This design was run with modified .lib files in place of the original ASAP7 PDK's. Gate delays, capacitances and power were changed (see the excerpt below), so these are not the results of the original ASAP7. The PDK's .lef, .gds and wire RC files are unchanged.

## src/rtl/servo_pkg.sv

```systemverilog
// rtl/servo_pkg.sv - shared types and register map for the dead-time gate
package servo_pkg;

    // Per-phase gate state.
    typedef enum logic [1:0] {
        PH_IDLE = 2'd0,
        PH_UON  = 2'd1,
        PH_LON  = 2'd2
    } phase_state_t;

    localparam logic [1:0] DTG_ADDR_DEADTIME = 2'd0;
    localparam logic [1:0] DTG_ADDR_ENABLE   = 2'd1;
    localparam logic [1:0] DTG_ADDR_FAULTCLR = 2'd2;

endpackage

```

## src/rtl/deadtime_phase.sv

```systemverilog
// rtl/deadtime_phase.sv - one half-bridge phase: gate FSM plus dead-time counter
//
// Ports:
//   clk, reset      clock, asynchronous active-high reset
//   req_u, req_l    decoded exclusive high/low-side requests
//   block           forces the phase off and inhibits turn-on
//   deadtime        countdown value loaded whenever a gate turns off
//   ugate, lgate    registered gate commands (mutually exclusive)
module deadtime_phase
    import servo_pkg::*;
#(
    parameter int DT_WIDTH = 8
) (
    input  logic                clk,
    input  logic                reset,
    input  logic                req_u,
    input  logic                req_l,
    input  logic                block,
    input  logic [DT_WIDTH-1:0] deadtime,
    output logic                ugate,
    output logic                lgate
);

    phase_state_t        state, state_next;
    logic [DT_WIDTH-1:0] cnt, cnt_next;
    logic                ugate_next, lgate_next;

    always_ff @(posedge clk or posedge reset) begin
        if (reset) begin
            state <= PH_IDLE;
            cnt   <= '0;
            ugate <= 1'b0;
            lgate <= 1'b0;
        end else begin
            state <= state_next;
            cnt   <= cnt_next;
            ugate <= ugate_next;
            lgate <= lgate_next;
        end
    end

    // The counter only runs in IDLE, and the request seen when it reaches
    // zero decides the next state; request changes never restart it.
    always_comb begin
        state_next = state;
        cnt_next   = cnt;
        case (state)
            PH_IDLE: begin
                if (cnt != '0) begin
                    cnt_next = cnt - DT_WIDTH'(1);
                end else if (!block && req_u) begin
                    state_next = PH_UON;
                end else if (!block && req_l) begin
                    state_next = PH_LON;
                end
            end
            PH_UON: begin
                if (!req_u || block) begin
                    state_next = PH_IDLE;
                    cnt_next   = deadtime;
                end
            end
            PH_LON: begin
                if (!req_l || block) begin
                    state_next = PH_IDLE;
                    cnt_next   = deadtime;
                end
            end
            default: begin
                state_next = PH_IDLE;
                cnt_next   = deadtime;
            end
        endcase
    end

    // Gate commands are decoded from the next state and registered, so the
    // pins come straight off flops and can never be high together.
    always_comb begin
        ugate_next = (state_next == PH_UON);
        lgate_next = (state_next == PH_LON);
    end

endmodule

```

## src/rtl/deadtime_gate.sv

```systemverilog
// rtl/deadtime_gate.sv - dead-time insertion and fault gating between PWM and gate drivers
//
// Ports:
//   clk, reset                          clock, asynchronous active-high reset
//   MMS_addr/MMS_write/MMS_writedata    write-only register slave
//   Udrive_in, Ldrive_in                raw modulator compare outputs
//   fault_n                             asynchronous active-low overcurrent input
//   Ugate, Lgate                        registered gate commands
//   fault_latched                       sticky fault status
//   irqout                              one-cycle pulse on fault entry
module deadtime_gate
    import servo_pkg::*;
#(
    parameter int NPHASE   = 3,
    parameter int DT_WIDTH = 8
) (
    input  logic              clk,
    input  logic              reset,
    input  logic [1:0]        MMS_addr,
    input  logic              MMS_write,
    input  logic [31:0]       MMS_writedata,
    input  logic [NPHASE-1:0] Udrive_in,
    input  logic [NPHASE-1:0] Ldrive_in,
    input  logic              fault_n,
    output logic [NPHASE-1:0] Ugate,
    output logic [NPHASE-1:0] Lgate,
    output logic              fault_latched,
    output logic              irqout
);

    logic [DT_WIDTH-1:0] deadtime;
    logic                enable;
    logic                fault_meta, fault_sync;
    logic                fault_act;
    logic                clear_wr;
    logic                block;
    logic [NPHASE-1:0]   req_u, req_l;
    logic                unused_wdata;

    assign unused_wdata = ^MMS_writedata[31:DT_WIDTH];

    always_ff @(posedge clk or posedge reset) begin
        if (reset) begin
            deadtime <= '1;
            enable   <= 1'b0;
        end else if (MMS_write) begin
            if (MMS_addr == DTG_ADDR_DEADTIME) deadtime <= MMS_writedata[DT_WIDTH-1:0];
            if (MMS_addr == DTG_ADDR_ENABLE)   enable   <= MMS_writedata[0];
        end
    end

    // Synchronizer flops idle high (no fault) out of reset.
    always_ff @(posedge clk or posedge reset) begin
        if (reset) begin
            fault_meta <= 1'b1;
            fault_sync <= 1'b1;
        end else begin
            fault_meta <= fault_n;
            fault_sync <= fault_meta;
        end
    end

    assign fault_act = ~fault_sync;
    assign clear_wr  = MMS_write && (MMS_addr == DTG_ADDR_FAULTCLR) && MMS_writedata[0];

    // An active fault always wins over a clear in the same cycle.
    always_ff @(posedge clk or posedge reset) begin
        if (reset) begin
            fault_latched <= 1'b0;
            irqout        <= 1'b0;
        end else begin
            irqout <= fault_act & ~fault_latched;
            if (fault_act)     fault_latched <= 1'b1;
            else if (clear_wr) fault_latched <= 1'b0;
        end
    end

    assign block = fault_latched | fault_act | ~enable;
    assign req_u = Udrive_in & ~Ldrive_in;
    assign req_l = Ldrive_in & ~Udrive_in;

    for (genvar g = 0; g < NPHASE; g++) begin : g_phase
        deadtime_phase #(
            .DT_WIDTH (DT_WIDTH)
        ) u_phase (
            .clk      (clk),
            .reset    (reset),
            .req_u    (req_u[g]),
            .req_l    (req_l[g]),
            .block    (block),
            .deadtime (deadtime),
            .ugate    (Ugate[g]),
            .lgate    (Lgate[g])
        );
    end

endmodule

```

## config.mk

```make
export PLATFORM = asap7
export DESIGN_NAME = deadtime_gate
export DESIGN_NICKNAME = d
export VERILOG_FILES = /design/src/rtl/servo_pkg.sv /design/src/rtl/deadtime_phase.sv /design/src/rtl/deadtime_gate.sv
export SDC_FILE = /design/constraint.sdc
export NUM_CORES = 1
export LEC_CHECK = 0
export ABC_AREA = 1
export BUFFER_PORTS_ARGS = -buffer_cell BUFx4_ASAP7_75t_R
export CAP_MARGIN = 10
export CORE_MARGIN = 2
export CORE_UTILIZATION = 37
export CORNER = TC
export DETAILED_ROUTE_END_ITERATION = 10
export HOLD_SLACK_MARGIN = 12.0
export SLEW_MARGIN = 20
export SYNTH_ARGS = -nofsm -noshare
export SYNTH_HDL_FRONTEND = slang
export SYNTH_HIERARCHICAL = 1
export SYNTH_MINIMUM_KEEP_SIZE = 0
export SYNTH_SLANG_ARGS = --single-unit
export TC_NLDM_LIB_FILES = /design/modified/asap7sc7p5t_AO_RVT_TT_nldm_211120.lib /design/modified/asap7sc7p5t_INVBUF_RVT_TT_nldm_220122.lib /design/modified/asap7sc7p5t_OA_RVT_TT_nldm_211120.lib /design/modified/asap7sc7p5t_SIMPLE_RVT_TT_nldm_211120.lib /design/modified/asap7sc7p5t_SEQ_RVT_TT_nldm_220123.lib
export TNS_END_PERCENT = 1
```

## constraint.sdc

```tcl
# times in ps, capacitances in fF
create_clock -name clk -period 835 [get_ports clk]
set_clock_uncertainty 10 [all_clocks]
set_input_delay 41.75 -clock clk [delete_from_list [all_inputs] [get_ports clk]]
set_output_delay 41.75 -clock clk [all_outputs]
set_load 0.5 [all_outputs]
```

## asap7_excerpts/config.mk

```make
# Excerpt of asap7/config.mk
# The design's config.mk overrides what is set with ?=.
export DONT_USE_CELLS          = *x1p*_ASAP7* *xp*_ASAP7*
export DONT_USE_CELLS          += SDF* ICG*
export MIN_ROUTING_LAYER       ?= M2
export MIN_CLK_ROUTING_LAYER   ?= M4
export MAX_ROUTING_LAYER       ?= M7
```

## asap7_excerpts/tech.lef

```lef
# Excerpt of asap7/lef/asap7_tech_1x_201209.lef
LAYER M1
  TYPE ROUTING ;
  DIRECTION VERTICAL ;
  PITCH 0.036 ;
  WIDTH 0.018 ;
END M1
LAYER M2
  TYPE ROUTING ;
  DIRECTION HORIZONTAL ;
  WIDTH 0.018 ;
  PITCH 0.045 0.036 ;
END M2
LAYER M3
  TYPE ROUTING ;
  DIRECTION VERTICAL ;
  PITCH 0.036 ;
  WIDTH 0.018 ;
END M3
LAYER M4
  TYPE ROUTING ;
  DIRECTION HORIZONTAL ;
  PITCH 0.048 ;
  WIDTH 0.024 ;
END M4
LAYER M5
  TYPE ROUTING ;
  DIRECTION VERTICAL ;
  PITCH 0.048 ;
  WIDTH 0.024 ;
END M5
LAYER M6
  TYPE ROUTING ;
  DIRECTION HORIZONTAL ;
  PITCH 0.064 ;
  WIDTH 0.032 ;
END M6
LAYER M7
  TYPE ROUTING ;
  DIRECTION VERTICAL ;
  PITCH 0.064 ;
  WIDTH 0.032 ;
  TYPE ROUTING ;
  DIRECTION VERTICAL ;
END M7
# Excerpt of asap7/lef/asap7sc7p5t_28_R_1x_220121a.lef
SITE asap7sc7p5t
  CLASS CORE ;
  SIZE 0.054 BY 0.270 ;
END asap7sc7p5t
```

## asap7_excerpts/setRC.tcl

```tcl
# Excerpt of asap7/setRC.tcl
# kohm/um and fF/um, for estimates until the routed wires are extracted.
set_layer_rc -layer M2 -resistance 4.62311E-02 -capacitance 1.84542E-01
set_layer_rc -layer M3 -resistance 3.63251E-02 -capacitance 1.53955E-01
set_layer_rc -layer M4 -resistance 2.03083E-02 -capacitance 1.89434E-01
set_layer_rc -layer M5 -resistance 1.93005E-02 -capacitance 1.71593E-01
set_layer_rc -layer M6 -resistance 1.18619E-02 -capacitance 1.76146E-01
set_layer_rc -layer M7 -resistance 1.25311E-02 -capacitance 1.47030E-01
set_wire_rc -signal -resistance 3.23151E-02 -capacitance 1.73323E-01
set_wire_rc -clock -resistance 5.13971E-02 -capacitance 1.44549E-01
```

## asap7_excerpts/modified/cells.lib

```liberty
/* Modified .lib (not the original ASAP7 values) */
/* Excerpt of the modified library that the flow read. Cells: for some kinds of gate, the type with
   the most instances after synthesis of the first run. It also covers part of the worst setup path
   after synthesis of the first run. Some of that path's arcs have their delay table, with only the
   index points near the path's slews and loads. Of an arc's conditions, only those that set its
   delay on the path are kept. Further tables are examples, with their first few index points only.
   Units and nominal conditions, the same in each file, are given once. Everything else is left out.
   */
/* /design/modified/asap7sc7p5t_AO_RVT_TT_nldm_211120.lib (modified) */
library (asap7sc7p5t_AO_RVT_TT_nldm_211120) {
  delay_model : table_lookup;
  capacitive_load_unit (1,ff);
  leakage_power_unit : "1pW";
  time_unit : "1ps";
  voltage_unit : "1V";
  nom_voltage : 0.7;
  lu_table_template (delay_template_7x7_x1) {
    variable_1 : input_net_transition;
    variable_2 : total_output_net_capacitance;
  }
  power_lut_template (power_template_7x7_x1) {
    variable_1 : input_transition_time;
    variable_2 : total_output_net_capacitance;
  }
  cell (AOI21x1_ASAP7_75t_R) {
    area : 0.11664;
    leakage_power () {
      value : 215.83;
    }
    pin (Y) {
      direction : output;
      function : "(!A1 * !B) + (!A2 * !B)";
      timing () {
        related_pin : "B";
        timing_sense : negative_unate;
        timing_type : combinational;
        when : "(A1 * !A2)";
        cell_fall (delay_template_7x7_x1) {
          index_1 ("10, 20, 40, 80");
          index_2 ("5.76, 11.52");
          values ( \
            "19.0121, 31.761", \
            "22.0624, 34.7846", \
            "28.5979, 41.3561", \
            "38.4183, 54.036" \
          );
        }
      }
      internal_power () {
        related_pin : "B";
        when : "(!A1 * !A2)";
        rise_power (power_template_7x7_x1) {
          index_1 ("5, 10");
          index_2 ("0.36, 0.72");
          values ( \
            "0.263803, 0.267908", \
            "0.257828, 0.262934" \
          );
        }
      }
    }
    pin (A1) {
      direction : input;
      capacitance : 1.26827;
    }
    pin (A2) {
      direction : input;
      capacitance : 1.09815;
    }
    pin (B) {
      direction : input;
      capacitance : 1.29318;
    }
  }
}
/* /design/modified/asap7sc7p5t_INVBUF_RVT_TT_nldm_220122.lib (modified) */
library (asap7sc7p5t_INVBUF_RVT_TT_nldm_211120) {
  lu_table_template (delay_template_7x7_x1) {
    variable_1 : input_net_transition;
    variable_2 : total_output_net_capacitance;
  }
  cell (BUFx4f_ASAP7_75t_R) {
    area : 0.11664;
    leakage_power () {
      value : 231.924;
    }
    pin (Y) {
      direction : output;
      function : "A";
      timing () {
        related_pin : "A";
        timing_sense : positive_unate;
        timing_type : combinational;
        cell_rise (delay_template_7x7_x1) {
          index_1 ("5, 10");
          index_2 ("2.88, 5.76, 11.52");
          values ( \
            "21.3872, 25.6361, 33.4902", \
            "23.5828, 27.9067, 35.77" \
          );
        }
      }
    }
    pin (A) {
      direction : input;
      capacitance : 1.37574;
    }
  }
  cell (INVx1_ASAP7_75t_R) {
    area : 0.04374;
    leakage_power () {
      value : 46.5545;
    }
    pin (Y) {
      direction : output;
      function : "!A";
      timing () {
        related_pin : "A";
        timing_sense : negative_unate;
        timing_type : combinational;
        cell_rise (delay_template_7x7_x1) {
          index_1 ("40, 80");
          index_2 ("0.72, 1.44");
          values ( \
            "14.5916, 19.2497", \
            "19.6079, 26.1547" \
          );
        }
      }
    }
    pin (A) {
      direction : input;
      capacitance : 0.719116;
    }
  }
}
/* /design/modified/asap7sc7p5t_OA_RVT_TT_nldm_211120.lib (modified) */
library (asap7sc7p5t_OA_RVT_TT_nldm_211120) {
  lu_table_template (delay_template_7x7_x1) {
    variable_1 : input_net_transition;
    variable_2 : total_output_net_capacitance;
  }
  cell (OAI21x1_ASAP7_75t_R) {
    area : 0.11664;
    leakage_power () {
      value : 232.541;
    }
    pin (Y) {
      direction : output;
      function : "(!A1 * !A2) + (!B)";
      timing () {
        related_pin : "A1";
        timing_sense : negative_unate;
        timing_type : combinational;
        cell_rise (delay_template_7x7_x1) {
          index_1 ("5, 10, 20");
          index_2 ("0.72, 1.44");
          values ( \
            "12.5012, 15.9495", \
            "14.3368, 17.8197", \
            "18.1442, 21.8078" \
          );
        }
      }
    }
    pin (A1) {
      direction : input;
      capacitance : 1.32376;
    }
    pin (A2) {
      direction : input;
      capacitance : 1.13347;
    }
    pin (B) {
      direction : input;
      capacitance : 1.48832;
    }
  }
}
/* /design/modified/asap7sc7p5t_SIMPLE_RVT_TT_nldm_211120.lib (modified) */
library (asap7sc7p5t_SIMPLE_RVT_TT_nldm_211120) {
  lu_table_template (delay_template_7x7_x1) {
    variable_1 : input_net_transition;
    variable_2 : total_output_net_capacitance;
  }
  power_lut_template (power_template_7x7_x1) {
    variable_1 : input_transition_time;
    variable_2 : total_output_net_capacitance;
  }
  cell (AND2x2_ASAP7_75t_R) {
    area : 0.08748;
    leakage_power () {
      value : 259.13;
    }
    pin (Y) {
      direction : output;
      function : "(A * B)";
      timing () {
        related_pin : "A";
        timing_sense : positive_unate;
        timing_type : combinational;
        cell_rise (delay_template_7x7_x1) {
          index_1 ("5, 10");
          index_2 ("1.44, 2.88, 5.76");
          values ( \
            "31.787, 37.6485, 47.8323", \
            "33.7684, 39.6122, 49.8353" \
          );
        }
      }
    }
    pin (A) {
      direction : input;
      capacitance : 0.613824;
    }
    pin (B) {
      direction : input;
      capacitance : 0.668429;
    }
  }
  cell (NAND2x1_ASAP7_75t_R) {
    area : 0.08748;
    leakage_power () {
      value : 96.7096;
    }
    pin (Y) {
      direction : output;
      function : "(!A) + (!B)";
      timing () {
        related_pin : "B";
        timing_sense : negative_unate;
        timing_type : combinational;
        cell_fall (delay_template_7x7_x1) {
          index_1 ("5, 10, 20, 40");
          index_2 ("1.44, 2.88, 5.76");
          values ( \
            "8.91956, 13.2058, 21.6976", \
            "10.5827, 14.8469, 23.3804", \
            "13.5021, 18.2781, 26.7652", \
            "17.4062, 23.8621, 33.7373" \
          );
        }
      }
    }
    pin (A) {
      direction : input;
      capacitance : 0.950576;
    }
    pin (B) {
      direction : input;
      capacitance : 0.950718;
    }
  }
  cell (NOR2x1_ASAP7_75t_R) {
    area : 0.08748;
    leakage_power () {
      value : 134.583;
    }
    pin (Y) {
      direction : output;
      function : "(!A * !B)";
      timing () {
        related_pin : "B";
        timing_sense : negative_unate;
        timing_type : combinational;
        cell_fall (delay_template_7x7_x1) {
          index_1 ("40, 80, 160");
          index_2 ("0.72, 1.44");
          values ( \
            "18.6395, 23.8808", \
            "24.6298, 31.6718", \
            "32.9097, 42.5187" \
          );
        }
      }
      internal_power () {
        related_pin : "B";
        rise_power (power_template_7x7_x1) {
          index_1 ("5, 10");
          index_2 ("0.72, 1.44, 2.88");
          values ( \
            "0.289663, 0.29534, 0.299419", \
            "0.280479, 0.289215, 0.291638" \
          );
        }
      }
    }
    pin (A) {
      direction : input;
      capacitance : 0.901224;
    }
    pin (B) {
      direction : input;
      capacitance : 0.915462;
    }
  }
  cell (OR3x1_ASAP7_75t_R) {
    area : 0.08748;
    leakage_power () {
      value : 184.731;
    }
    pin (Y) {
      direction : output;
      function : "(A) + (B) + (C)";
      timing () {
        related_pin : "B";
        timing_sense : positive_unate;
        timing_type : combinational;
        cell_fall (delay_template_7x7_x1) {
          index_1 ("40, 80, 160");
          index_2 ("2.88, 5.76");
          values ( \
            "47.3133, 58.1577", \
            "54.8106, 65.976", \
            "65.9143, 77.2701" \
          );
        }
      }
    }
    pin (A) {
      direction : input;
      capacitance : 0.632915;
    }
    pin (B) {
      direction : input;
      capacitance : 0.591776;
    }
    pin (C) {
      direction : input;
      capacitance : 0.592082;
    }
  }
  cell (TIEHIx1_ASAP7_75t_R) {
    area : 0.04374;
    leakage_power () {
      value : 0.84176;
    }
    pin (H) {
      direction : output;
      function : "1";
    }
  }
  cell (XOR2x2_ASAP7_75t_R) {
    area : 0.16038;
    leakage_power () {
      value : 287.154;
    }
    pin (Y) {
      direction : output;
      function : "(A * !B) + (!A * B)";
      timing () {
        related_pin : "A";
        timing_sense : positive_unate;
        timing_type : combinational;
        when : "!B";
        cell_rise (delay_template_7x7_x1) {
          index_1 ("5, 10");
          index_2 ("1.44, 2.88, 5.76");
          values ( \
            "21.2775, 24.8861, 31.0706", \
            "22.3918, 25.9979, 32.1823" \
          );
        }
      }
    }
    pin (A) {
      direction : input;
      capacitance : 1.05896;
    }
    pin (B) {
      direction : input;
      capacitance : 1.11784;
    }
  }
}
/* /design/modified/asap7sc7p5t_SEQ_RVT_TT_nldm_220123.lib (modified) */
library (asap7sc7p5t_SEQ_RVT_TT_nldm_220123) {
  lu_table_template (delay_template_7x7) {
    variable_1 : input_net_transition;
    variable_2 : total_output_net_capacitance;
  }
  power_lut_template (passive_power_template_7x1) {
    variable_1 : input_transition_time;
  }
  cell (DFFASRHQNx1_ASAP7_75t_R) {
    area : 0.37908;
    leakage_power () {
      value : 337.609;
    }
    pin (QN) {
      direction : output;
      function : "IQN";
      timing () {
        related_pin : "CLK";
        timing_sense : non_unate;
        timing_type : rising_edge;
        cell_fall (delay_template_7x7) {
          index_1 ("5, 10, 20");
          index_2 ("2.88, 5.76");
          values ( \
            "71.9212, 86.2905", \
            "73.7716, 88.1407", \
            "77.3676, 91.7393" \
          );
        }
      }
    }
    pin (CLK) {
      direction : input;
      capacitance : 0.541592;
      internal_power () {
        when : "(!D * !RESETN * !SETN * !QN)";
        rise_power (passive_power_template_7x1) {
          index_1 ("5, 10, 20");
          values ( \
            "0.37382, 0.369751, 0.362919" \
          );
        }
      }
    }
    pin (D) {
      direction : input;
      capacitance : 0.657164;
    }
    pin (RESETN) {
      direction : input;
      capacitance : 0.865554;
    }
    pin (SETN) {
      direction : input;
      capacitance : 1.26296;
    }
    ff (IQN,IQNN) {
      clear : "!SETN";
      clocked_on : "CLK";
      next_state : "!D";
      preset : "!RESETN";
    }
  }
}
```

(results with the modified .lib)
Word-level counts from Yosys, hierarchy flattened
Index checks and enable logic that the tools add are counted.
{ "word_totals": {"out_inout_bits": 8, "regBits": 49} }
{ "op_classes": {"reduce_logical": 33, "muxes": 32, "n_eq_ne": 24, "n_addsub": 3, "bitwise_logic": 10} }
{ "op_table": {"columns": ["cell", "count"], "rows": [
  ["two-way mux 8 bit", 9],
  ["one-hot mux 8 bit (3 select lines)", 3],
  ["two-way mux 2 bit", 15],
  ["nonzero test 8 bit", 3],
  ["subtractor 8 x 1 -> 8 bit (second input constant)", 3],
  ["inequality test 2 x 1 -> 1 bit (second input constant)", 10],
  ["one-hot mux 2 bit (3 select lines)", 3],
  ["== test 2 x 1 -> 1 bit (second input constant)", 7],
  ["== test 2 bit (second input constant)", 7],
  ["AND reduction 3 bit", 3],
  ["logical AND 1 bit", 8],
  ["logical NOT 2 bit", 4],
  ["logical NOT 1 bit", 7],
  ["AND 3 bit", 2],
  ["logical OR 1 bit", 6],
  ["inverter 3 bit", 2],
  ["AND reduction 2 bit", 2],
  ["inverter 1 bit", 3],
  ["two-way mux 1 bit", 2],
  ["OR 1 bit", 2],
  ["AND 1 bit", 1]
]} }

Longest topological paths before layout
Gate-level depths: netlist of the first run.
{ "depth": {"depth_word": 10, "ltp_mapped": 10, "depth_no_buf": 10} }

Hierarchy
Netlist of the first run, hierarchy kept.
{ "modules_own_cells": {"columns": ["mod", "cells_per_inst", "seq_area_each_um2", "instances", "area_per_inst_um2"], "rows": [
  ["deadtime_phase", 89, 3.791, 3, 11.620],
  ["deadtime_gate", 78, 4.928, 1, 12.553]
]} }

Worst setup path before layout of the first run
No wires, ideal clock.
{ "synth_path": {"path_type": "register -> register", "from": "register fault_sync", "to": "register g_phase[0].u_phase.cnt[0]", "path_stages_with_launch": 9, "setup_slack_ps": 503.8, "arrival_time_ps": 293.2, "setup_time_ps": 28.1, "path_cell_list": "DFFASRHQNx1 > OR3x1 > INVx1 > NAND2x1 > NOR2x1 > AOI21x1 > NAND2x2 > NOR2x1 > AOI21x1"} }
{ "synth_between": {"elab_chain_len": 6, "word_cells_on_any_way": 8, "classes_between": "2 x eq/ne; 3 x bitwise; 3 x reduce/logical"} }
{ "synth_rtl": {"columns": ["item", "line", "source"], "rows": [
  ["from (decl)", "deadtime_gate.sv:33", "logic fault_meta, fault_sync;"],
  ["from (signal assigned)", "deadtime_gate.sv:59", "fault_sync <= fault_meta;"],
  ["inverter 1 bit (*)", "deadtime_gate.sv:63", "assign fault_act = ~fault_sync;"],
  ["OR 1 bit (*) (2 in a row)", "deadtime_gate.sv:78", "assign block = fault_latched | fault_act | ~enable;"],
  ["named net block", "deadtime_gate.sv:36", "logic block;"],
  ["logical OR 1 bit, on equally long branches", "deadtime_phase.sv:64, deadtime_phase.sv:58", null],
  ["inequality test 2 x 1 -> 1 bit (no source line)", null, null],
  ["AND reduction 3 bit (no source line) (*)", null, null],
  ["to (signal assigned)", "deadtime_phase.sv:36", "cnt <= cnt_next;"],
  ["to (decl)", "deadtime_phase.sv:25", "logic [DT_WIDTH-1:0] cnt, cnt_next;"]
]} }
Mark *: on every way through the listed nets, which the timed path passes. The rest lies on a longest branch.
A chain may end at the register's enable or synchronous reset.

Use of the excerpt's cells after synthesis of the first run
{ "synth_cell_usage": {"columns": ["lib_cell", "count", "total_area_um2"], "rows": [
  ["INVx1", 58, 2.537],
  ["AOI21x1", 55, 6.415],
  ["DFFASRHQNx1", 43, 16.300],
  ["NOR2x1", 30, 2.624],
  ["NAND2x1", 25, 2.187],
  ["AND2x2", 24, 2.100],
  ["XOR2x2", 12, 1.925],
  ["OAI21x1", 6, 0.700],
  ["OR3x1", 4, 0.350],
  ["TIEHIx1", 4, 0.175],
  ["BUFx4f", 3, 0.350],
  ["types not in the excerpt (14)", 81, 11.751],
  ["total", 345, 47.414]
]} }

Worst setup path after synthesis of the first run, arc by arc
No wires, ideal clock.
{ "synth_path_start": {"path_type": "register -> register", "launch_clk_at_ps": 0.0} }
{ "synth_path_arcs": {"columns": ["lib_cell", "pins", "edge_in_out", "input_transition_ps", "load_fF", "cell_delay_ps", "t_out_ps"], "rows": [
  ["DFFASRHQNx1", "CLK -> QN", "rise -> fall", 0.0, 3.31, 72.2, 72.2],
  ["OR3x1", "B -> Y", "fall -> fall", 43.8, 4.86, 55.5, 127.7],
  ["INVx1", "A -> Y", "fall -> rise", 41.0, 0.95, 16.2, 143.9],
  ["NAND2x1", "B -> Y", "rise -> fall", 18.2, 1.49, 13.2, 157.1],
  ["NOR2x1", "A -> Y", "fall -> rise", 15.5, 2.01, 21.6, 178.7],
  ["AOI21x1", "B -> Y", "rise -> fall", 27.7, 6.85, 27.0, 205.7],
  ["NAND2x2", "A -> Y", "fall -> rise", 44.0, 11.21, 45.9, 251.5],
  ["NOR2x1", "B -> Y", "rise -> fall", 62.3, 1.29, 26.9, 278.5],
  ["AOI21x1", "B -> Y", "fall -> rise", 28.3, 0.66, 14.7, 293.2]
]} }
{ "synth_path_end": {"arrival_time_ps": 293.2, "required_ps": 796.9, "setup_slack_ps": 503.8} }

(results with the modified .lib)
==> results of run 1 <==
Yosys cell counts (all sizes together):
master / count
XOR2: 12
AND2: 24
NOR3: 3
INV: 69
OAI21: 6
OA21: 3
DFFASRHQN: 43
TIEHI: 4
NOR2: 34
AO31: 9
AOI21: 55
AO21: 12
OR3: 4
BUF: 5
NAND3: 13
NAND2: 49
cells by family (layout without fill, tap and decap cells):
group | Yosys count | in the layout | share of synthesized area, %
simple gates | 127 | 127 | 30.2
compound gates | 85 | 85 | 22.3
buf+inv | 74 | 150 | 8.73
flops | 43 | 43 | 34.4
other cells | 4 | 43 | 0.369
xor+xnor | 12 | 12 | 4.06
path summary, 6_finish.rpt:
path	slack, ps	from	to
max	461	g_phase[2].u_phase/lgate	g_phase[2].u_phase/cnt[7]
min	13	reset	irqout
max reg2reg	461	g_phase[2].u_phase/lgate	g_phase[2].u_phase/cnt[7]
min reg2reg	38	fault_meta	fault_sync
max in group asynchronous	724	reset	deadtime[2]
min in group clk	19	Ldrive_in[2]	g_phase[2].u_phase/lgate
per-layer routing:
metal  vias to the layer above  share of wire, %
M6                           0                 0
M3                          87                51
M1                        1252                 -
M2                        1672                39
M5                           0               4.0
M4                          27               5.2
M7                           -                 0
state kept, by name, summed over array words and instances, names as in the netlist:
register	cells
deadtime	8
enable	1
fault_latched	1
fault_meta	1
fault_sync	1
g_phase.u_phase/cnt	24
g_phase.u_phase/lgate	3
g_phase.u_phase/state	3
irqout	1
metrics by stage:
| step | setup WS (ps) | util, % | cells |
|---|---|---|---|
| 3_5_place_dp | 463 | 43.1 | 488 |
| 6_report | 461 | 46.4 | 542 |
| 3_3_place_gp | 465 | 43.1 | 488 |
| 2_1_floorplan | 504 | - | 384 |
| 4_1_cts | 462 | 46.4 | 542 |
| 5_1_grt | 446 | 46.4 | 542 |
critical path: cells and delay by family, from the launching register on:
family,cells,cell delay [ps]
and+or+nand+nor,5,183
buffers and inverters,2,66
DFF,1,89
layout make-up:
class,count,share of cell area [%]
clock buffers,5,0.885
clock inverters,3,0.405
inverters,69,5.97
multi-input cells,224,46.5
flip-flops and latches,43,28.3
well taps,82,4.15
tie cells,43,3.26
repair buffers,73,10.6
power by group:
group,internal [mW],switching [mW],leakage [nW]
Sequential,0.110,0.0256,8.47
Combinational,0.0932,0.0858,42.8
Clock,0.0208,0.0249,0.740
==> implementation parameters, run 1 <==
Parameter                              Value

Status
  Status ... complete, no violations

Routing
  Remaining antenna violation count ... 0
  Drc violations ... 0
  M2 layer wirelength in the final routing ... 322 um
  Via count normalized by instance count ... around 5.6
  Total iterations of the first detailed-routing run ... 2
  Total M3 wirelength after detailed routing ... around 420 um
  Detail-routed net length per standard cell ... about 1.5 um
  Post-Route WL ... 822 um
  M4 wirelength from detailed routing ... ~43 um
  Total number of vias ... 3038
  Detailed Route Iter0 Violations ... 51

Global route
  GR Layer Usage M2 ... under 10%
  Number of global-route vias before repair ... 3019
  M4 usage in global routing ... between 1 and 1.5%
  Maximum number of pins on one net before global-route repair ... 18
  Global-route wire length before repair ... 1.41 mm
  GRT busiest layer ... M2
  M3 track demand over resource in global routing ... roughly a tenth
  GRT Total Usage ... 4.66%
  Overall overflow remaining after global route ... 0

Worst setup path
  Crit. End Element ... flop
  Slowest CP cell ... DFFASRHQNx1
  Delay of the slowest cell on the worst path ... between 80 and 90 ps
  Category of the worst setup path launch point ... flop
  Required time of the critical path ... 889 ps
  CP max FO ... 11
  Most repeated library cell on the critical path ... NAND2x2
  Length in cells of the worst reg-to-reg path ... 7
  Chain of cells forming the critical path ... NAND2x1 -> INVx2 -> NAND3x2 -> NAND2x2 -> INVx6 -> NAND2x2 -> NAND2x2
  Arrival time worst endpoint ... 428 ps
  Kind of critical path ... flop to flop

Job
  Max-cap violations ... 0

Final layout
  Layout-stage area growth over the synthesis result ... 21.6%
  Area of the multi-input gates ... 26.8 sq um
  N_diodes ... 0
  Commonest cells after routing, fill and taps aside ... INVx1 (58), AOI21x1 (55), BUFx2 (46), DFFASRHQNx1 (43), TIEHIx1 (43)
  Post-route cell area ... 57.7 sq um
  Share of final-layout standard cells stronger than drive strength 1 ... 37.2%
  Final layout net count ... 503
  FILL cells ... between 600 and 700
  Sequential cell area ... 16.3 sq um
  Most common cell after layout, fill and taps aside ... INVx1

STA
  Setup total negative slack ... 0 ps
  Final setup vio count ... 0
  Count of pins over their slew limit ... 0
  Final hold slack ... around 13 ps
  Minimum clock period ... about 370 ps
  Final hold violation count ... 0
  Relative slew margins ... 52.4%
  Unrepaired setup endpoints after global routing ... no
  Tcrit/Tclk final ... 44.8%
  Maximum operating frequency ... 2670 MHz
  Transition time at the pin with the least slew margin ... 152 ps

Place
  Post-place instance area ... 53.6 sq um
  HPWL after detailed placement ... 617 um
  Total of buffers placed on input and output ports ... 27
  Routability congestion estimate ... 0.544

CTS
  Number of buffers inserted during clock tree synthesis ... 5
  CTS sink count ... 43
  Later-pin clock latency in the skew report ... 82 ps
  Clock Tree Buf Depth ... 2
  Number of buffers added for setup after CTS ... 0
  Post-cts gate resize count ... 0
  Cell chosen for the clock root ... BUFx4
  Clock slew at reported path FFs ... 38 ps
  Number of hold buffers added after CTS ... 46
  Level count of the clock H-tree ... 2
  TritonCTS clock tree ... done

Floorplan
  Std-Cell Rows ... 41
  Starting utilization of the core area ... between 30% and 40%
  Overall die area ... 235 sq um
  Count of boundary I/O pins ... 52
  Core area ... 124 sq um
  Floorplan die height ... 15.3 um
  Die width ... 15.3 um

Logic synthesis
  Library cell with the largest summed area after synthesis ... DFFASRHQNx1
  Top post-synthesis cells by area ... DFFASRHQNx1 (34%), AOI21x1 (14%), NAND2x2 (7.4%)
  Post-synthesis cell area ... 47.4 sq um
  Cells after synthesis ... 345
  Average instance area after synthesis ... between 0.1 and 0.15 sq um
  #FFs+latches synth ... 43
  Number of distinct library cells after synthesis ... 25
  Synth top area share ... 34.4%
  Count of synthesis-stage warnings from yosys ... 35
  Share of the yosys chip area belonging to registers ... 34.4%

Power and ir drop
  Power Dens Cells ... 6250 nW/um^2
  Maximum ir drop on the vdd rail ... 0.00249 V
  P_leak ... around 52 nW
  Overall power consumption ... 361 uW

Worst hold path
  Hold crit path type ... input pin to async pin
Power figures use the tool's default switching activity.
==> run 2, diff against run 1 <==
==> constraint.sdc (replaced) <==
# times in ps, capacitances in fF
create_clock -name clk -period 350 [get_ports clk]
set_clock_uncertainty 10 [all_clocks]
set_input_delay 17.5 -clock clk [delete_from_list [all_inputs] [get_ports clk]]
set_output_delay 17.5 -clock clk [all_outputs]
set_load 0.5 [all_outputs]
(results with the modified .lib)
==> run 2 against run 1 <==
Wire length grew 8.3%. Combinational power grew to 2.5 times the previous value. Maximum frequency grew 11%. Final area up 6.0%. Clock power rose to 3.5 times the previous value. Critical path depth increased by 2. Register-to-register slack lost 450 ps. Largest power group unchanged.
==> implementation parameters, run 2 (synthesis gave the netlist of run 1 again) <==
Parameter                              Value

Routing
  Detailed Route Iter0 Violations ... 49
  Remaining antenna violation count ... 0
  Via count normalized by instance count ... approximately 5.6
  Drc violations ... 0
  Total iterations of the first detailed-routing run ... 3
  Detail-routed net length per standard cell ... about 1.6 um
  Post-Route WL ... 890 um
  Total number of vias ... 3202

Power and ir drop
  Overall power consumption ... 934 uW
  Maximum ir drop on the vdd rail ... 0.00636 V
  Power Dens Cells ... 15300 nW/um^2
  P_leak ... 57.0 nW

Place
  Total of buffers placed on input and output ports ... 27
  Post-place instance area ... about 54 sq um
  HPWL after detailed placement ... 626 um
  Number of placed cells counting well taps ... 497
  Post-place setup slack ... 0.706 ps
  Routability congestion estimate ... 0.512

Worst setup path
  CP max FO ... 8
  Kind of critical path ... flop to flop
  Category of the worst setup path launch point ... flop
  Crit. End Element ... flop
  Arrival time worst endpoint ... 394 ps
  Required time of the critical path ... slightly above 400 ps

CTS
  Later-pin clock latency in the skew report ... 84 ps
  CTS sink count ... 43
  Cell chosen for the clock root ... BUFx4
  TritonCTS clock tree ... done
  Number of buffers inserted during clock tree synthesis ... 5
  Clock Tree Buf Depth ... 2
  Level count of the clock H-tree ... 2
  Clock slew at reported path FFs ... 42 ps

STA
  Final setup vio count ... 0
  Tcrit/Tclk final ... 96.8%
  Maximum operating frequency ... 2950 MHz
  Final hold slack ... ~19 ps
  Final hold violation count ... 0
  Least setup slack across all paths after layout ... 11.3 ps
  Unrepaired setup endpoints after global routing ... yes
  Minimum clock period ... 339 ps
  Transition time at the pin with the least slew margin ... 156 ps
  Count of pins over their slew limit ... 0
  Relative slew margins ... 51.3%
  Setup total negative slack ... 0 ps

Floorplan
  Starting utilization of the core area ... about two fifths
  Floorplan die height ... about 15 um
  Core area ... 124 sq um
  Std-Cell Rows ... 41
  Overall die area ... 235 sq um
  Count of boundary I/O pins ... 52
  Die width ... 15.3 um

Final layout
  Largest register FFs ... 24
  Commonest cells after routing, fill and taps aside ... BUFx2 (65), INVx1 (55), AOI21x1 (55), DFFASRHQNx1 (43), TIEHIx1 (43)
  Final layout net count ... 533
  Share of final-layout standard cells stronger than drive strength 1 ... 44.1%
  Post-route cell area ... 61.1 sq um
  Layout-stage area growth over the synthesis result ... 28.9%
  Regs by FF count ... g_phase.u_phase/cnt (24), deadtime (8)
  Number of standard cells in the final layout excluding fillers ... 572
  Most common cell after layout, fill and taps aside ... BUFx2
  Register bank with the most flops ... g_phase.u_phase/cnt
  N_diodes ... 0
  Core Util, Final ... 49.1%

Worst hold path
  Hold crit path type ... input pin to flop

Global route
  GRT Total Usage ... 4.92%
  Global-route wire length before repair ... 1.48 mm
  Number of global-route vias before repair ... 3153
  Maximum number of pins on one net before global-route repair ... 18
  Overall overflow remaining after global route ... 0

Status
  Status ... complete, no violations

Job
  Max-cap violations ... 0
run 2: changes by cell type in the layout (fill, tap and decap cells not counted), sizes merged:
cell / previous run / this run
INV: 72 / 71
BUF: 78 / 109
run 2: what timing repair did:
item                                    4_1_cts  5_1_grt
setup buffers                                 0        2
endpoints found under the setup margin        6        8
hold buffers                                 64        1
pin swaps                                     0       10
resized for setup                             1       14
hold endpoints to repair                     58        1
run 2: power by group:
group	total (mW)	switching, mW	internal [mW]	leakage (nW)
clock network	0.161	0.0654	0.0954	1.33
logic	0.449	0.215	0.235	47.2
registers	0.324	0.0616	0.262	8.47
run 2: worst max-delay path, stage by stage (launching register included):
cell         delay (ps)
DFFASRHQNx1          79
INVx2                16
OR3x2                57
INVx2                17
NAND2x2              13
NOR2x2               16
AOI21x1              16
NAND2x2              44
OAI21x1              28
NAND2x2              18
run 2: path summary, 6_finish.rpt:
| check | start | cells after the start | end | slack [ps] |
|---|---|---|---|---|
| max | fault_latched | 9 | g_phase[1].u_phase/cnt[7] | 11 |
| min | Ldrive_in[0] | 8 | g_phase[0].u_phase/lgate | 19 |
| max reg2reg | fault_latched | 9 | g_phase[1].u_phase/cnt[7] | 11 |
| min reg2reg | fault_meta | 1 | fault_sync | 38 |
| max in group asynchronous | reset | 5 | deadtime[3] | 201 |
| min in group asynchronous | reset | 5 | g_phase[2].u_phase/lgate | 33 |
run 2: cell type report:
class | instances | area, sq um
Tie cell | 43 | 1.88
Sequential cell | 43 | 16.3
Tap cell | 82 | 2.39
Timing Repair Buffer | 103 | 8.46
Clock buffer | 6 | 0.948
Inverter | 69 | 3.48
Fill cell | 630 | 63.2
Multi-Input combinational cell | 224 | 27.5
Clock inverter | 2 | 0.190
run 2: metal layers:
layer	global-route usage [%]	share of wire, %	routed length (um)	vias up
M2	10.2	39	343	1784
M4	1.28	4.7	42	25
M1	-	-	-	1312
M7	0	0	0	-
M3	10.7	53	470	81
M6	0	0	0	0
M5	1.60	3.7	33	0
==> run 3, diff against run 2 <==
--- a/config.mk
+++ b/config.mk
@@ -6,12 +6,12 @@
 export NUM_CORES = 1
 export LEC_CHECK = 0
 export ABC_AREA = 1
-export BUFFER_PORTS_ARGS = -buffer_cell BUFx4_ASAP7_75t_R
 export CAP_MARGIN = 10
 export CORE_MARGIN = 2
 export CORE_UTILIZATION = 37
 export CORNER = TC
 export DETAILED_ROUTE_END_ITERATION = 10
+export DONT_BUFFER_PORTS = 1
 export HOLD_SLACK_MARGIN = 12.0
 export SLEW_MARGIN = 20
 export SYNTH_ARGS = -nofsm -noshare
(results with the modified .lib)
==> run 3 against run 2 <==
Flip-flop and latch count unchanged. Hold slack worse by 2.7 ps. Via count is 0.78% higher. Sequential power about the same. Critical path depth is the same. Maximum frequency increased by 0.14%. Clock-buffer cell count is the same. Final area is 2.8% lower. Combinational power shrank 2%. Setup slack improved by 0.49 ps. Die area unchanged. First-iteration DRC count up 8.2%. Critical path type unchanged. Largest cell class unchanged.
==> implementation parameters, run 3 (synthesis gave the netlist of run 1 again) <==
Parameter                              Value

Worst setup path
  CP max FO ... 8
  Crit. End Element ... flop
  Kind of critical path ... flop to flop
  Arrival time worst endpoint ... 390 ps
  Category of the worst setup path launch point ... flop
  Required time of the critical path ... 401 ps

Final layout
  Largest register FFs ... 24
  Final layout net count ... 526
  Most common cell after layout, fill and taps aside ... BUFx2
  Share of final-layout standard cells stronger than drive strength 1 ... 40.4%
  N_diodes ... 0
  Core Util, Final ... around 48%
  Register bank with the most flops ... g_phase.u_phase/cnt
  Commonest cells after routing, fill and taps aside ... BUFx2 (83), INVx1 (58), AOI21x1 (55), DFFASRHQNx1 (43), TIEHIx1 (43)
  Regs by FF count ... g_phase.u_phase/cnt (24), deadtime (8)
  Layout-stage area growth over the synthesis result ... 25.3%

STA
  Count of pins over their slew limit ... 0
  Unrepaired setup endpoints after global routing ... yes
  Transition time at the pin with the least slew margin ... roughly 160 ps
  Minimum clock period ... between 300 and 400 ps
  Tcrit/Tclk final ... 96.6%
  Least setup slack across all paths after layout ... 11.8 ps
  Final hold slack ... 16.2 ps
  Relative slew margins ... around half
  Maximum operating frequency ... 2960 MHz
  Final hold violation count ... 0
  Final setup vio count ... 0
  Setup total negative slack ... 0 ps

Status
  Status ... complete, no violations

CTS
  Clock Tree Buf Depth ... 2
  Number of buffers inserted during clock tree synthesis ... 5
  Level count of the clock H-tree ... 2
  CTS sink count ... between 40 and 50
  TritonCTS clock tree ... done
  Cell chosen for the clock root ... BUFx4
  Later-pin clock latency in the skew report ... approximately 85 ps
  Clock slew at reported path FFs ... 44 ps

Routing
  Drc violations ... 0
  Total number of vias ... 3227
  Via count normalized by instance count ... about 5.7
  Detailed Route Iter0 Violations ... 53
  Total iterations of the first detailed-routing run ... 2
  Post-Route WL ... 868 um
  Remaining antenna violation count ... 0
  Detail-routed net length per standard cell ... about 1.5 um

Floorplan
  Die width ... 15.3 um
  Count of boundary I/O pins ... 52
  Floorplan die height ... 15.3 um
  Core area ... approximately 120 sq um
  Std-Cell Rows ... 41
  Starting utilization of the core area ... 38.1%
  Overall die area ... 235 sq um

Place
  Post-place setup slack ... about 4.5 ps
  HPWL after detailed placement ... roughly 600 um
  Routability congestion estimate ... approximately 0.53
  Total of buffers placed on input and output ports ... 0

Worst hold path
  Hold crit path type ... input pin to flop

Job
  Max-cap violations ... 0

Global route
  Overall overflow remaining after global route ... 0
  Global-route wire length before repair ... 1.45 mm
  Maximum number of pins on one net before global-route repair ... 18
  GRT Total Usage ... 4.73%
  Number of global-route vias before repair ... 3132

Power and ir drop
  Power Dens Cells ... 15600 nW/um^2
  Maximum ir drop on the vdd rail ... 0.00551 V
  P_leak ... 54.2 nW
[run 3: path summary, 6_finish.rpt]
| check | slack, ps | end | start | depth (start not counted) |
|---|---|---|---|---|
| max in group asynchronous | 211 | deadtime[1] | reset | 5 |
| min in group asynchronous | 23 | g_phase[2].u_phase/cnt[4] | reset | 5 |
| setup / recovery | 12 | g_phase[1].u_phase/cnt[1] | fault_latched | 9 |
| hold reg to reg | 40 | fault_sync | fault_meta | 1 |
| setup reg to reg | 12 | g_phase[1].u_phase/cnt[1] | fault_latched | 9 |
| hold / removal | 16 | enable | MMS_addr[1] | 6 |
[run 3: repair_timing]
item	CTS	global route
setup buffers	0	2
setup endpoints to repair	1	4
hold buffers	83	0
endpoints found under the hold margin	84	0
pin swaps	0	1
resized for setup	1	0
[run 3: worst max-delay path, stage by stage, from the launching register on]
cell	delay (ps)
DFFASRHQNx1	75
INVx1	17
OR3x2	53
INVx1	16
NAND2x1	14
NOR2x1	23
AOI21x1	19
NAND2x2	40
NOR2x1	29
AOI21x1	16
[run 3: stage by stage]
step                std cells  instance area (sq um)  total power [mW]
detailed placement        472                   51.8             0.731
global placement          472                   51.8             0.726
CTS                       563                   59.2             0.927
finish                    565                   59.4             0.924
global route              565                   59.4             0.955
floorplan                 384                   49.1             0.706
[run 3: power breakdown]
part           internal (mW)  total [mW]  switching, mW  leakage, nW
sequential             0.262       0.323         0.0610         8.47
clock                 0.0972       0.163         0.0660         1.39
combinational          0.229       0.438          0.209         44.3
total                  0.588       0.924          0.336         54.2
[run 3: final cells by class]
class / count / area [sq um]
fill: 604 / 64.9
tap: 82 / 2.39
inverter: 69 / 3.44
timing repair buffer: 96 / 7.19
clock inverter: 2 / 0.437
tie: 43 / 1.88
clock buffer: 6 / 0.948
multi-input combinational: 224 / 26.8
sequential: 43 / 16.3
[run 3: metal layers]
metal / part of all wire [%] / GRT usage (%) / vias up / wire length, um
M7: 0 / 0 / - / 0
M6: 0 / 0 / 0 / 0
M5: 4.0 / 1.55 / 0 / 35
M4: 5.4 / 1.19 / 24 / 47
M3: 52 / 10.2 / 114 / 452
M2: 38 / 9.93 / 1791 / 333
M1: - / - / 1298 / -
